**src/rtl/ultrasonic_pkg.sv**
```systemverilog
// Shared types and defaults for the ultrasonic rangefinder scheduler.
package ultrasonic_pkg;

    // Scheduler sequence: one channel at a time, always ending in a guard interval.
    typedef enum logic [2:0] {
        StIdle,
        StTrig,
        StWaitEcho,
        StMeasure,
        StGuard
    } state_e;

    // Defaults sized for a 50 MHz system clock.
    localparam int unsigned DEF_N_CH           = 4;
    localparam int unsigned DEF_TRIG_CYCLES    = 500;      // 10 us trigger pulse
    localparam int unsigned DEF_TIMEOUT_CYCLES = 1900000;  // 38 ms echo window
    localparam int unsigned DEF_GUARD_CYCLES   = 3000000;  // 60 ms inter-ping gap
    localparam int unsigned DEF_CNT_W          = 22;

    // Width of a channel index; never narrower than one bit.
    function automatic int unsigned ch_idx_w(input int unsigned n);
        return (n > 1) ? $clog2(n) : 1;
    endfunction

endpackage

```
**src/rtl/echo_sync.sv**
```systemverilog
// Two-flop synchronizer for asynchronous echo pins plus rise/fall edge detection.
// Edges are taken between the synchronized level and its one-cycle-delayed copy,
// so both edges see the same latency and a measured width matches the raw width.
module echo_sync #(
    parameter int unsigned WIDTH = 4
) (
    input  logic             clk,
    input  logic             reset_n,
    input  logic [WIDTH-1:0] async_in,
    output logic [WIDTH-1:0] level,
    output logic [WIDTH-1:0] rise,
    output logic [WIDTH-1:0] fall
);

    logic [WIDTH-1:0] meta_q;
    logic [WIDTH-1:0] sync_q;
    logic [WIDTH-1:0] prev_q;

    // Synchronizer chain and edge-history register.
    always_ff @(posedge clk or negedge reset_n) begin
        if (!reset_n) begin
            meta_q <= '0;
            sync_q <= '0;
            prev_q <= '0;
        end else begin
            meta_q <= async_in;
            sync_q <= meta_q;
            prev_q <= sync_q;
        end
    end

    assign level = sync_q;
    assign rise  = sync_q & ~prev_q;
    assign fall  = ~sync_q & prev_q;

endmodule

```
**src/rtl/ultrasonic_scheduler.sv**
```systemverilog
// Round-robin measurement scheduler for N ultrasonic rangefinders.
// Each selected channel goes through trigger, echo wait, width measurement and a
// guard interval; only one channel is ever active so sensors cannot crosstalk.
module ultrasonic_scheduler
    import ultrasonic_pkg::*;
#(
    parameter int unsigned N_CH           = DEF_N_CH,
    parameter int unsigned TRIG_CYCLES    = DEF_TRIG_CYCLES,
    parameter int unsigned TIMEOUT_CYCLES = DEF_TIMEOUT_CYCLES,
    parameter int unsigned GUARD_CYCLES   = DEF_GUARD_CYCLES,
    parameter int unsigned CNT_W          = DEF_CNT_W
) (
    input  logic                        clk,
    input  logic                        reset_n,
    input  logic                        enable,
    input  logic [N_CH-1:0]             ch_mask,
    input  logic [N_CH-1:0]             echo,
    output logic [N_CH-1:0]             trig,
    output logic                        busy,
    output logic                        dist_valid,
    output logic [ch_idx_w(N_CH)-1:0]   dist_ch,
    output logic [CNT_W-1:0]            dist_data,
    output logic                        dist_timeout
);

    localparam int unsigned CH_W = ch_idx_w(N_CH);
    // One spare bit so sel + offset never overflows before the wrap subtraction.
    localparam int unsigned CW1  = CH_W + 1;

    localparam logic [CNT_W-1:0] TRIG_LAST  = CNT_W'(TRIG_CYCLES - 1);
    localparam logic [CNT_W-1:0] TOUT_LAST  = CNT_W'(TIMEOUT_CYCLES - 1);
    localparam logic [CNT_W-1:0] GUARD_LAST = CNT_W'(GUARD_CYCLES - 1);
    localparam logic [N_CH-1:0]  TRIG_ONE   = {{(N_CH-1){1'b0}}, 1'b1};

    state_e            state_q;
    logic [CH_W-1:0]   sel_q;     // channel in service, or last serviced while idle
    logic [CNT_W-1:0]  cnt_q;     // trigger length, timeout or guard count by state
    logic [CNT_W-1:0]  width_q;

    logic [N_CH-1:0]   echo_level;
    logic [N_CH-1:0]   echo_rise;
    logic [N_CH-1:0]   echo_fall;

    logic              sel_level;
    logic              sel_rise;
    logic              sel_fall;
    logic              tout_hit;
    logic [CNT_W-1:0]  width_inc;
    logic [CNT_W-1:0]  cnt_inc;

    logic [CH_W-1:0]   next_ch;
    logic              ch_found;
    logic [CW1-1:0]    cand;

    echo_sync #(
        .WIDTH (N_CH)
    ) u_echo_sync (
        .clk      (clk),
        .reset_n  (reset_n),
        .async_in (echo),
        .level    (echo_level),
        .rise     (echo_rise),
        .fall     (echo_fall)
    );

    // Only the channel in service is observed.
    assign sel_level = echo_level[sel_q];
    assign sel_rise  = echo_rise[sel_q];
    assign sel_fall  = echo_fall[sel_q];

    // Timeout fires on the cycle the count reaches TIMEOUT_CYCLES.
    assign tout_hit  = (cnt_q >= TOUT_LAST);
    assign cnt_inc   = cnt_q + 1'b1;
    assign width_inc = (width_q == '1) ? width_q : width_q + 1'b1;

    // Next enabled channel strictly after the last serviced one, wrapping to 0.
    always_comb begin
        next_ch  = sel_q;
        ch_found = 1'b0;
        cand     = '0;
        for (int unsigned i = 1; i <= N_CH; i++) begin
            cand = {1'b0, sel_q} + CW1'(i);
            if (cand >= CW1'(N_CH)) begin
                cand = cand - CW1'(N_CH);
            end
            if (!ch_found && ch_mask[cand[CH_W-1:0]]) begin
                ch_found = 1'b1;
                next_ch  = cand[CH_W-1:0];
            end
        end
    end

    // Sequencer FSM with all outputs registered.
    always_ff @(posedge clk or negedge reset_n) begin
        if (!reset_n) begin
            state_q      <= StIdle;
            sel_q        <= CH_W'(N_CH - 1);
            cnt_q        <= '0;
            width_q      <= '0;
            trig         <= '0;
            busy         <= 1'b0;
            dist_valid   <= 1'b0;
            dist_ch      <= '0;
            dist_data    <= '0;
            dist_timeout <= 1'b0;
        end else begin
            dist_valid <= 1'b0;
            unique case (state_q)
                StIdle: begin
                    if (enable && ch_found) begin
                        sel_q   <= next_ch;
                        trig    <= TRIG_ONE << next_ch;
                        cnt_q   <= '0;
                        busy    <= 1'b1;
                        state_q <= StTrig;
                    end
                end

                StTrig: begin
                    if (cnt_q == TRIG_LAST) begin
                        trig    <= '0;
                        cnt_q   <= '0;
                        state_q <= StWaitEcho;
                    end else begin
                        cnt_q <= cnt_inc;
                    end
                end

                StWaitEcho: begin
                    if (tout_hit) begin
                        dist_valid   <= 1'b1;
                        dist_ch      <= sel_q;
                        dist_data    <= '1;
                        dist_timeout <= 1'b1;
                        cnt_q        <= '0;
                        state_q      <= StGuard;
                    end else begin
                        cnt_q <= cnt_inc;
                        // A level already high on entry never produces a rise here.
                        if (sel_rise) begin
                            width_q <= '0;
                            state_q <= StMeasure;
                        end
                    end
                end

                StMeasure: begin
                    if (tout_hit) begin
                        dist_valid   <= 1'b1;
                        dist_ch      <= sel_q;
                        dist_data    <= '1;
                        dist_timeout <= 1'b1;
                        cnt_q        <= '0;
                        state_q      <= StGuard;
                    end else if (sel_fall) begin
                        // The rise-detect cycle was high but not counted; add it here.
                        dist_valid   <= 1'b1;
                        dist_ch      <= sel_q;
                        dist_data    <= width_inc;
                        dist_timeout <= 1'b0;
                        cnt_q        <= '0;
                        state_q      <= StGuard;
                    end else begin
                        cnt_q <= cnt_inc;
                        if (sel_level) begin
                            width_q <= width_inc;
                        end
                    end
                end

                StGuard: begin
                    if (cnt_q == GUARD_LAST) begin
                        cnt_q   <= '0;
                        busy    <= 1'b0;
                        state_q <= StIdle;
                    end else begin
                        cnt_q <= cnt_inc;
                    end
                end

                default: begin
                    trig    <= '0;
                    busy    <= 1'b0;
                    cnt_q   <= '0;
                    state_q <= StIdle;
                end
            endcase
        end
    end

endmodule

```
**config.mk**
```make
export PLATFORM = asap7
export DESIGN_NAME = ultrasonic_scheduler
export DESIGN_NICKNAME = d
export VERILOG_FILES = /design/src/rtl/ultrasonic_pkg.sv /design/src/rtl/echo_sync.sv /design/src/rtl/ultrasonic_scheduler.sv
export SDC_FILE = /design/constraint.sdc
export NUM_CORES = 1
export LEC_CHECK = 0
export BUFFER_PORTS_ARGS = -buffer_cell BUFx2_ASAP7_75t_R
export CAP_MARGIN = 20
export CORE_MARGIN = 1.2
export CORE_UTILIZATION = 55
export CORNER = BC
export CTS_CLUSTER_SIZE = 25
export DETAILED_ROUTE_END_ITERATION = 12
export GPL_ROUTABILITY_DRIVEN = 0
export PLACE_DENSITY = 0.78
export SLEW_MARGIN = 20
export SYNTH_ARGS = -nofsm -noshare
export SYNTH_HDL_FRONTEND = slang
export SYNTH_SLANG_ARGS = --single-unit
```
**constraint.sdc**
```tcl
# times in ps, capacitances in fF
create_clock -name clk -period 250 [get_ports clk]
set_clock_uncertainty 5 [all_clocks]
set_input_delay 12.5 -clock clk [delete_from_list [all_inputs] [get_ports clk]]
set_output_delay 12.5 -clock clk [all_outputs]
set_load 2 [all_outputs]
```
== Word-level counts from Yosys, hierarchy flattened ==
Index checks and enable logic that the tools add are counted.

* $add $sub $neg: 10
* $lt $le $gt $ge: 10
* Eq/ne operators: 18
* Shifts and indexed selects: 1
* Muxes and demuxes: 70
* Bitwise operators: 6
* Reductions and logical operators: 17

{| class="wikitable"
|+ Operators by type and width
! cell !! count
|-
| 22-bit two-way mux || 15
|-
| 22-bit case mux with 5 select lines || 1
|-
| 22-bit case mux with 2 select lines || 2
|-
| 22-bit by 1-bit adder with 22-bit output (second input constant) || 2
|-
| 22-bit == test (second input constant) || 2
|-
| 22-bit by 9-bit == test with 1-bit output (second input constant) || 1
|-
| 22-bit by 21-bit greater-or-equal comparator with 1-bit output (second input constant) || 1
|-
| 2-bit two-way mux || 11
|-
| 3-bit two-way mux || 7
|-
| 1-bit two-way mux || 19
|-
| 2-bit inequality test (second input constant) || 9
|-
| 2-bit by 3-bit < comparator with 1-bit output (second input constant) || 5
|-
| 3-bit case mux with 5 select lines || 1
|-
| 1-bit binary-select mux with 2-bit select || 7
|-
| 3-bit greater-or-equal comparator (second input constant) || 4
|-
| 4-bit case mux with 3 select lines || 1
|-
| 3-bit AND reduction || 3
|-
| 4-bit AND || 2
|-
| 4-bit two-way mux || 2
|-
| 4-bit NOT || 2
|-
| 2-bit by 1-bit subtractor with 2-bit output (second input constant) || 4
|-
| 2-bit by 2-bit adder with 3-bit output (second input constant) || 2
|-
| 3-bit by 2-bit == test with 1-bit output (second input constant) || 2
|-
| 3-bit inequality test (second input constant) || 2
|-
| other kinds (17) || 25
|}

* Flip-flop bits (word level): 92
* Word-level logic and storage cells: 145

== Logic depth before layout (Yosys ltp) ==
Gate-level depths: netlist (run 1).

* Depth in word-level cells: 18
* Mapped depth: 10
* Gate-level depth less buffers: 7

== Cells and area by module ==
A second synthesis (run 1) with hierarchy kept.

* Cells, all modules: 539
* Area, all modules: 80.073 µm²

{| class="wikitable"
|+ Modules (own cells, without submodules)
! module !! instances !! cells an instance !! area each (µm²)
|-
| ultrasonic_scheduler || 1 || 510 || 74.023
|-
| echo_sync || 1 || 29 || 6.051
|}

== Worst setup path before layout (run 1) ==
Ideal clock, no wire load.

* Path kind: reg-to-reg
* Start point: register width_q[0]
* End point: register width_q[3]
* Library setup time: 15.4 ps
* Data arrival time: 239.4 ps
* Required time: 229.6 ps
* Setup slack: -9.7 ps
* Cell stages (with the launch flop): 9
* Buffers on the path: 1
* Period minus slack after synthesis: 259.7 ps
* Path through: DFFASRHQNx1 > OR4x2 > OR5x1 > BUFx6f > NOR3x2 > NOR2x1 > OR3x1 > OR3x1 > OAI21x1

* Word-level cells in the longest chain between the ends: 6

{| class="wikitable"
|+ RTL lines
! element !! RTL line !! text
|-
| from (decl) || ultrasonic_scheduler.sv:38 || <nowiki>logic [CNT_W-1:0] width_q;</nowiki>
|-
| from (signal assigned) || ultrasonic_scheduler.sv:166 || <nowiki>width_q <= width_inc;</nowiki>
|-
| 22-bit by 1-bit adder with 22-bit output / 22-bit == test (equally long branches) || ultrasonic_scheduler.sv:74 || <nowiki>assign width_inc = (width_q == '1) ? width_q : width_q + 1'b1;</nowiki>
|-
| 22-bit two-way mux (*) || ultrasonic_scheduler.sv:74 ||
|-
| 22-bit two-way mux (*) || ultrasonic_scheduler.sv:165 || <nowiki>if (sel_level) begin</nowiki>
|-
| 22-bit two-way mux (*) || ultrasonic_scheduler.sv:155 || <nowiki>end else if (sel_fall) begin</nowiki>
|-
| 22-bit two-way mux (*) || ultrasonic_scheduler.sv:148 || <nowiki>if (tout_hit) begin</nowiki>
|-
| 22-bit case mux with 2 select lines (*) || ultrasonic_scheduler.sv:108 || <nowiki>unique case (state_q)</nowiki>
|}

Every way passes the cells marked *; elsewhere a longest branch is shown, timed or not. The select of a mux whose other input is x is not followed.
A chain may end at the register's enable or synchronous reset.

== Worst setup path after layout (run 1) ==
* Start point: register cnt_q[1]
* End point: register cnt_q[12]

* Word-level cells in the longest chain between the ends: 4

{| class="wikitable"
|+ RTL lines
! element !! RTL line !! text
|-
| from (decl) || ultrasonic_scheduler.sv:37 || <nowiki>logic [CNT_W-1:0] cnt_q;</nowiki>
|-
| from (signal assigned) || ultrasonic_scheduler.sv:125 || <nowiki>cnt_q <= cnt_inc;</nowiki>
|-
| from (signal assigned) || ultrasonic_scheduler.sv:138 || <nowiki>cnt_q <= cnt_inc;</nowiki>
|-
| from (signal assigned) || ultrasonic_scheduler.sv:164 || <nowiki>cnt_q <= cnt_inc;</nowiki>
|-
| 22-bit by 1-bit adder with 22-bit output || ultrasonic_scheduler.sv:73 || <nowiki>assign cnt_inc = cnt_q + 1'b1;</nowiki>
|-
| 22-bit two-way mux || ultrasonic_scheduler.sv:155 ||
|-
| 22-bit two-way mux || ultrasonic_scheduler.sv:148 ||
|-
| 22-bit case mux with 5 select lines (*) || ultrasonic_scheduler.sv:108 ||
|}

Every way passes the cells marked *; elsewhere a longest branch is shown, timed or not.

==> results of run 1 <==
worst min-delay path: stages:
cell and delay (ps):
BUFx2 10, BUFx2 12, BUFx2 12, BUFx2 15, BUFx2 17
what timing repair did:
item	4_1_cts	5_1_grt
pin swaps	0	13
setup endpoints to repair	11	45
resized for setup	0	9
hold endpoints to repair	34	0
setup buffers	2	9
hold buffers	25	0
cloned	0	2
cell usage in the layout (no fill, tap or decap), types with 5 or more instances in the layout:
cell type    instances
XNOR2x2              8
AND5x1               5
AO21x1              29
OAI22x1             15
TIEHIx1             92
NOR2x1              14
AND4x1               5
OR4x1                8
OA21x2              18
AOI22x1             23
AND3x1              13
DFFASRHQNx1         92
BUFx2               69
AND2x2              15
BUFx4                9
AO32x1               5
OA211x2              5
XOR2x2               8
BUFx3               68
OR5x1                6
NAND2x1             20
OR2x2               11
INVx1               73
AOI21x1              9
BUFx6f               8
OAI21x1             15
OR3x1               32
Yosys cell counts, types with 8 or more instances:
| master | n |
|---|---|
| AND2x2 | 15 |
| OR3x1 | 32 |
| INVx1 | 73 |
| OR4x1 | 9 |
| AOI21x1 | 9 |
| XOR2x2 | 8 |
| OAI21x1 | 15 |
| DFFASRHQNx1 | 92 |
| AND3x1 | 14 |
| AO21x1 | 31 |
| AOI22x1 | 23 |
| NOR2x1 | 15 |
| OR2x2 | 11 |
| NAND2x1 | 20 |
| OA21x2 | 18 |
| OAI22x1 | 15 |
| BUFx2 | 12 |
| XNOR2x2 | 8 |
final cells by class:
type                    count  area [sq um]
clock buffers              13         1.371
fillers                   640         38.88
clock inverters             3        0.2479
well taps                  84         2.449
flip-flops and latches     92         34.88
inverters                  74         3.251
multi-input cells         301         33.90
repair buffers            143         12.04
tie cells                  92         4.024
power by group:
group | internal, W | total (W) | switching (W)
logic | 0.000609 | 0.00130 | 0.000694
clock network | 0.000136 | 0.000322 | 0.000186
registers | 0.000626 | 0.000738 | 0.000112
metrics by stage:
step / TNS [ps] / utilization (%) / setup slack [ps] / power, W / hold WS (ps)
floorplan: -13.88 / - / -6.099 / 0.001708 / -18.29
finish: 0 / 70.33 / 2.278 / 0.002363 / 1.734
global route: -1.382 / 70.33 / -1.382 / 0.002447 / 0.4602
CTS: 0 / 69.35 / 0.1034 / 0.002314 / 0.4024
detailed placement: -0.4575 / 66.59 / -0.4575 / 0.001985 / 8.611
global placement: 0 / 66.59 / 1.401 / 0.001964 / 8.637
cell families (layout without fill, tap and decap cells):
family	count (synthesis)	in the layout	share of synthesized area, %
AO/OA/AOI/OAI	132	133	21.69
AND/OR/NAND/NOR	150	151	19.71
buffers and inverters	100	233	7.807
XOR/XNOR	17	17	3.697
flip-flops	92	92	47.04
other	1	92	0.05900
state kept, by name, indices dropped and copies added, names as in the netlist, 3 cells and up:
signal and cells:
u_echo_sync.meta_q 4, u_echo_sync.prev_q 4, u_echo_sync.level 4, cnt_q 22, state_q 3, width_q 22
dist_data 22, trig 4
final timing paths:
path | start | end | slack (ps)
max reg2reg | cnt_q[1] | cnt_q[12] | 2
max | cnt_q[1] | cnt_q[12] | 2
min in group clk | echo[3] | u_echo_sync.meta_q[3] | 2
min | reset_n | sel_q[0] | 2
max in group asynchronous | reset_n | width_q[21] | 193
min reg2reg | u_echo_sync.meta_q[2] | u_echo_sync.level[2] | 27
metal layers:
metal | GRT usage (%) | up-vias | wire length (um)
M1 | - | 2057 | -
M2 | 18.81 | 2989 | 487
M3 | 19.54 | 308 | 764
M4 | 1.964 | 36 | 115
M5 | 2.899 | 0 | 38
M6 | 0 | 0 | 0
M7 | 0 | - | 0
==> reports/results.ini, run 1 <==
[route]
vias=5390
routedWlPerCell_um=1.751
routed_wl_um=1404
ant_nets=0
drc_errors=0
drt_iter0_markers=197
vias_per_cell=6.721
drtPass1Iterations=4

[status]
status=finished, final reports clean

[final_layout]
final_area_sq_um=92.16
instances_no_fill=802
finalNetCount=724
areaGrowthSynthToFinish_pct=24.31
antennaDiodeCount=0
drive_above_1_share_pct=34.82

[critical_path]
crit_family=simple AND/OR/NAND/NOR gates
critPathLaunchType=flip-flop
worstPathCellList=OR4x2, OR2x2, OR3x2, OR3x1, OR3x1, XOR2x2, AND2x2
path_depth=7
cp_common_cell=OR3x1
crit_path_max_incr_delay_ps=46
arrival_ps=278
path_buf_inv=0
reg2regPathDepth=7
crit_type=reg -> reg
path_max_fanout=6
cp_slowest_cell=DFFASRHQNx1
crit_path_end_kind=flip-flop
critical_path_required_ps=281

[floorplanning]
die_h_um=14.01
start_util_pct=56.58
std_cell_rows=42
die_x_um=14.01
core_area_sq_um=131.0
io_pins=42
fp.dieArea_sq_um=196.3

[synth]
ys_ff_latch=92
yosys_most_used_dff=DFFASRHQNx1
syn_area_sq_um=74.14
yosysSeqAreaShare_pct=47.04
yosysTopAreaCell=DFFASRHQNx1
yosys.cell_types.count=44
syn_avg_cell_area_sq_um=0.1507
ys_warn_count=1
synth_area_leaders=DFFASRHQNx1 (47%), AOI22x1 (4.5%), INVx1 (4.3%), OR3x1 (3.8%), AO21x1 (3.7%)
synth.top_cell.area_share_pct=47.04
synthCells=492
async_flop_share_pct=100.0

[timing]
worst_pin_slew_ps=101.4
max_freq_ghz=4.037
period_share_pct=99.09
drv_slew=0
finalSetupViolations=0
relSlewSlack_pct=68.33
period_needed_ps=247.7
hold_viol=0

[placement]
placedCellCount=748
hpwl_um=1008
dpl_cell_area_sq_um=87.26
io_buffer_count=41

[global_route]
grt_overflow_total=0
grt.total_usage_pct=8.893
grt_pass1_wl_um=2307
grt_pass1_vias=5086
grt_max_degree=65

[pwr]
ir_drop_v=0.007836
p_leak_nw=49.22
cellPowerDensity_nw_per_um2=25640

[clocking]
cts_buffer_depth=2
htreeDepth=3
cts_inserted_buffers=9
insertion_delay_ps=49
root_buffer=BUFx4
cts_sinks=92
clk_pin_slew_worst_paths_ps=21
cts_tree=built

[min_path]
hp-class=in -> async

[run]
maxCapViolCount=0

(Power assumes the default switching activity.)
==> inputs of run 2 (changes only) <==
Settings changed: GPL_TIMING_DRIVEN set to 0, PLACE_DENSITY 0.78 to 0.77, SYNTH_HIERARCHICAL set to 1, SYNTH_MINIMUM_KEEP_SIZE set to 0.
==> run 2 against run 1 <==
The run now ends with setup timing unresolved. Wire length increased by 11%. First-iteration DRC count is 42% lower. Power grew 3.4%. Global-route usage grew 0.24 points. Cell area is 9.3% higher. Sequential power decreased by 2%. Largest cell class is now multi-input gates. Clock power grew 1%. Utilization up 0.38 points.
==> reports/results.ini, run 2 <==
[final_layout]
fill_cells=704
seq_area_sq_um=34.88
final_cell_mix=DFFASRHQNx1 (92), TIEHIx1 (92), BUFx2 (82)
antennaDiodeCount=0
areaGrowthSynthToFinish_pct=25.77
drive_above_1_share_pct=37.45
multiInputGateArea_sq_um=39.35
reg_top3=cnt_q x22, dist_data x22, width_q x22
fin_util_pct=70.71
finalNetCount=783

[clocking]
cts_inserted_buffers=9
cts_buffer_depth=2
root_buffer=BUFx4
cts_tree=built
insertion_delay_ps=50
cts_sinks=92
clk_pin_slew_worst_paths_ps=22
htreeDepth=3

[timing]
period_share_pct=101.2
final.setup.tns_ps=-15.76
worst_pin_slew_ps=156.3
hold_viol=0
finalSetupViolations=12
drv_slew=0
period_needed_ps=253.0
hold_slack_ps=4.953
max_freq_ghz=3.953
fin_ws_ps=-2.978
relSlewSlack_pct=51.15
rsz0062_at_grt=true

[pwr]
power_w=0.002444
ir_drop_v=0.006799
p_leak_nw=56.43
cellPowerDensity_nw_per_um2=24270

[min_path]
min_path_cells=4
min_from=enable
hp-class=in -> reg
min_to=sel_q[1]

[critical_path]
worstPathCellList=OR5x1, OR5x1, BUFx6f, AND3x4, AND3x4, BUFx3, AND2x2, OA31x2
reg2reg_to=width_q[6]
critical_path_required_ps=292
path_max_fanout=5
arrival_ps=295
crit_path_max_incr_delay_ps=55
worst-r2r-setup-slack_ps=-3
critPathLaunchType=flip-flop
cp_slowest_cell=DFFASRHQNx1
crit_path_end_kind=flip-flop
reg2regPathDepth=8
worstReg2RegStart=cnt_q[11]
crit_type=reg -> reg

[global_route]
use_m4_pct=2.142
grt_pass1_wl_um=2519
grt_pass1_vias=5311
m2_usage_pct=20.06
grt_max_degree=50
use_m3_pct=19.70
top_usage_layer=M2
grt.total_usage_pct=9.129
grt_overflow_total=0

[synth]
yosysMostFrequentCell=DFFASRHQNx1
synth_common_cells=DFFASRHQNx1 (92), INVx1 (78), AO21x1 (28)
yosysSeqAreaShare_pct=43.55
yosys_most_used_dff=DFFASRHQNx1
ys_warn_count=33
ys_ff_latch=92
synthCells=539
async_flop_share_pct=100.0
synth_area_leaders=DFFASRHQNx1 (44%), AOI22x1 (4.6%), INVx1 (4.3%), AO21x1 (3.1%), NAND2x1 (2.9%)
syn_avg_cell_area_sq_um=0.1486
synth.top_cell.area_share_pct=43.55
yosysTopAreaCell=DFFASRHQNx1
syn_area_sq_um=80.07
yosys.cell_types.count=46

[run]
maxCapViolCount=0

[floorplanning]
io_pins=42
die_h_um=14.47
std_cell_rows=44
die_x_um=14.47
core_area_sq_um=142.4
start_util_pct=56.22
fp.dieArea_sq_um=209.2

[route]
drt_iter0_markers=114
vias_per_cell=6.751
vias=5840
ant_nets=0
routedWlPerCell_um=1.806
routed_wl_um=1562
drc_errors=0
drtPass1Iterations=4

[placement]
hpwl_um=1079
io_buffer_count=41
dp_slack_ps=-21.81

[status]
status=finished with violations
violations=setup timing

==> run 2: cell count changes after synthesis, sizes merged, moves of 8 or more <==
| cell | previous run | this run |
|---|---|---|
| OA31 | 1 | 10 |
| NAND2 | 20 | 28 |
| NOR2 | 15 | 26 |
| INV | 74 | 82 |
| OR3 | 38 | 25 |
| OAI22 | 15 | 7 |
| AND2 | 15 | 24 |
==> run 2: area by class of cell <==
| type | instances | area share [%] |
|---|---|---|
| buffer | 27 | 3.084 |
| clock buffer | 9 | 0.9121 |
| clock inverter | 7 | 0.8976 |
| inverter | 82 | 3.779 |
| multi-input combinational | 335 | 39.08 |
| sequential | 92 | 34.63 |
| tap | 88 | 2.548 |
| tie | 92 | 3.996 |
| timing repair buffer | 133 | 11.08 |
==> run 2: kinds of logic (layout without fill, tap and decap cells) <==
group                  Yosys count  in the layout  share of synthesized area [%]
flip-flops                      92             92                          43.55
other                            2             92                         0.1092
AO/OA/AOI/OAI                  141            141                          22.69
XOR/XNOR                        17             17                          3.441
buffers and inverters          110            258                          8.194
AND/OR/NAND/NOR                177            177                          22.01
==> run 2: timing repair <==
| action | CTS | global route |
|---|---|---|
| resized for setup | 17 | 17 |
| hold buffers | 33 | 0 |
| setup buffers | 29 | 25 |
| hold endpoints to repair | 55 | 0 |
| gates cloned | 2 | 2 |
| setup endpoints to repair | 65 | 63 |
| pin swaps | 12 | 15 |
==> run 2: stage by stage <==
step,instances,instance area [sq um]
after global placement,758,89.70
after floorplan,629,84.14
after CTS,839,97.73
after global routing,865,100.7
final,865,100.7
after detailed placement,759,90.03
==> run 2: report_power, final <==
part           total [W]  switching, W  internal [W]
registers       0.000724     0.0000947      0.000629
logic            0.00139      0.000759      0.000635
clock network   0.000326      0.000217      0.000109
total            0.00244       0.00107       0.00137
==> run 2: how the worst max path moves through the flow <==
stage              start          end  cells past startpoint
2_1_floorplan   cnt_q[1]    cnt_q[21]                      8
3_3_place_gp    sel_q[1]   width_q[6]                      7
3_5_place_dp    sel_q[1]   width_q[6]                      7
4_1_cts        cnt_q[11]     cnt_q[2]                      8
5_1_grt        cnt_q[11]  width_q[11]                      8
6_report       cnt_q[11]   width_q[6]                      8
==> run 2: routing by layer <==
metal / part of all wire [%] / up-vias / wire length (um)
M1: - / 2216 / -
M2: 36 / 3277 / 558
M3: 53 / 317 / 835
M4: 8.8 / 30 / 137
M5: 2.0 / 0 / 31
M6: 0 / 0 / 0
M7: 0 / - / 0
==> run 2: worst max-delay path: cells and delay by family (launching register included) <==
kind | cells | cell delay [ps]
DFF | 1 | 55
and+or+nand+nor | 5 | 136
buffers and inverters | 2 | 35
AOI/OAI and AO/OA | 1 | 16
==> inputs of run 3 (changes only) <==
Settings changed: CORE_ASPECT_RATIO set to 1.2, SETUP_SLACK_MARGIN set to 5.0.
==> run 3 against run 2 <==
The run still ends with setup timing unresolved. Non-clock buffer count up 6. Sequential share of layout area down 0.71 points. Power up 3.9%. Largest power group unchanged.
==> reports/results.ini, run 3 (synthesis gave the netlist of run 2 again) <==
[final_layout]
seq_area_sq_um=34.88
areaGrowthSynthToFinish_pct=28.39
fin_util_pct=72.36
fill_cells=648
finalNetCount=789
antennaDiodeCount=0
multiInputGateArea_sq_um=39.67
final_cell_mix=DFFASRHQNx1 (92), TIEHIx1 (92), INVx1 (77), BUFx2 (77), BUFx3 (59)
drive_above_1_share_pct=37.55
reg_top3=cnt_q x22, dist_data x22, width_q x22

[global_route]
grt_max_degree=40
grt_pass1_vias=5675
grt.total_usage_pct=9.703
grt_overflow_total=0
grt_pass1_wl_um=2685

[critical_path]
path_buf_inv=1
worstReg2RegStart=cnt_q[12]
setup.worst_path.start=cnt_q[12]
crit_path_end_kind=flip-flop
arrival_ps=285
path_depth=7
worstSetupEndpoint=width_q[7]
cp_common_cell=OA31x2
crit_family=simple AND/OR/NAND/NOR gates
reg2reg_to=width_q[7]
crit_path_max_incr_delay_ps=54
crit_type=reg -> reg
path_max_fanout=6
critPathLaunchType=flip-flop
critical_path_required_ps=281
worst-r2r-setup-slack_ps=-5
cp_slowest_cell=DFFASRHQNx1
reg2regPathDepth=7
worstPathCellList=OR4x1, OR5x1, OA31x2, NAND3x2, OR2x2, BUFx6f, OA31x2

[floorplanning]
start_util_pct=56.36
die_h_um=15.62
die_x_um=13.41
fp.dieArea_sq_um=209.5
std_cell_rows=48
io_pins=42
core_area_sq_um=142.1

[timing]
relSlewSlack_pct=74.13
hold_viol=0
max_freq_ghz=3.929
period_share_pct=101.8
final.setup.tns_ps=-36.39
finalSetupViolations=15
fin_ws_ps=-4.513
rsz0062_at_grt=true
drv_slew=0
hold_slack_ps=2.878
worst_pin_slew_ps=82.80
period_needed_ps=254.5

[route]
drt_iter0_markers=162
vias_per_cell=6.701
wl_m2_um=520
drc_errors=0
dr_wl_m3_um=964
m4_length_um=127
ant_nets=0
drtPass1Iterations=4
routed_wl_um=1645
routedWlPerCell_um=1.871
vias=5890

[pwr]
combPwrFrac_pct=58.9
p_int_w=0.001441
ir_drop_v=0.01030
power_w=0.002539
power_frac_clock_pct=12.8
cellPowerDensity_nw_per_um2=24690
p_leak_nw=59.43
p_sw_share_pct=43.23
switching_power_w=0.001098
p_seq_share_pct=28.3

[clocking]
cts_sinks=92
cts_buffer_depth=2
root_buffer=BUFx4
cts_tree=built
htreeDepth=3
cts_inserted_buffers=9
insertion_delay_ps=50
clk_pin_slew_worst_paths_ps=22

[run]
maxCapViolCount=0

[min_path]
hp-class=in -> reg

[status]
violations=setup timing
status=finished with violations

[placement]
dp_slack_ps=-19.56
hpwl_um=1122
io_buffer_count=41

[run 3: changes by cell type in the layout (fill, tap and decap cells not counted), sizes merged]
cell	before	now
BUF	169	175
[run 3: worst min-delay path, cell delays in order]
cell	delay [ps]
BUFx2	13
OR4x1	18
NAND2x1	9
AO32x1	19
[run 3: how the worst min path moves through the flow]
stage,startpoint,endpoint,slack [ps],cells after the start
global placement,echo[3],u_echo_sync/meta_q[3],9,1
detailed placement,echo[0],u_echo_sync/meta_q[0],9,1
CTS,echo[3],u_echo_sync/meta_q[3],0.03,5
global route,ch_mask[3],cnt_q[2],2,4
floorplan,reset_n,sel_q[0],-18,0
finish,ch_mask[3],cnt_q[2],3,4
[run 3: per-layer routing]
metal / GRT usage (%) / share of wire (%) / up-vias
M5: 1.867 / 2.0 / 0
M7: 0 / 0 / -
M3: 22.87 / 59 / 312
M2: 19.95 / 32 / 3301
M6: 0 / 0 / 0
M4: 1.815 / 7.7 / 49
M1: - / - / 2228
[run 3: layout make-up]
cell class                      count  area share [%]
Buffer                             27           3.375
Tie cell                           92           3.914
Multi-Input combinational cell    335           38.59
Clock buffer                        9          0.8935
Clock inverter                      7          0.8793
Sequential cell                    92           33.92
Inverter                           82           3.687
Timing Repair Buffer              139           12.01
Tap cell                           96           2.723
[run 3: power groups by stage]
| stage | clock network [W] | logic [W] | registers (W) |
|---|---|---|---|
| 4_1_cts | 0.000327 | 0.00141 | 0.000722 |
| 5_1_grt | 0.000343 | 0.00155 | 0.000727 |
| 2_1_floorplan | 0 | 0.000967 | 0.000736 |
| 3_5_place_dp | 0 | 0.00120 | 0.000749 |
| 6_report | 0.000326 | 0.00149 | 0.000718 |
| 3_3_place_gp | 0 | 0.00118 | 0.000747 |
[run 3: through the flow]
stage	instance area [sq um]	cells
2_1_floorplan	84.32	629
5_1_grt	102.8	879
4_1_cts	100.5	860
6_report	102.8	879
3_3_place_gp	90.10	766
3_5_place_dp	90.76	768
[run 3: repair_timing]
action,CTS,global route
gates resized for setup,37,15
setup buffers,41,19
setup endpoints to repair,66,68
endpoints found under the hold margin,104,0
cloned,7,0
hold buffers,29,0
pin swaps,24,24
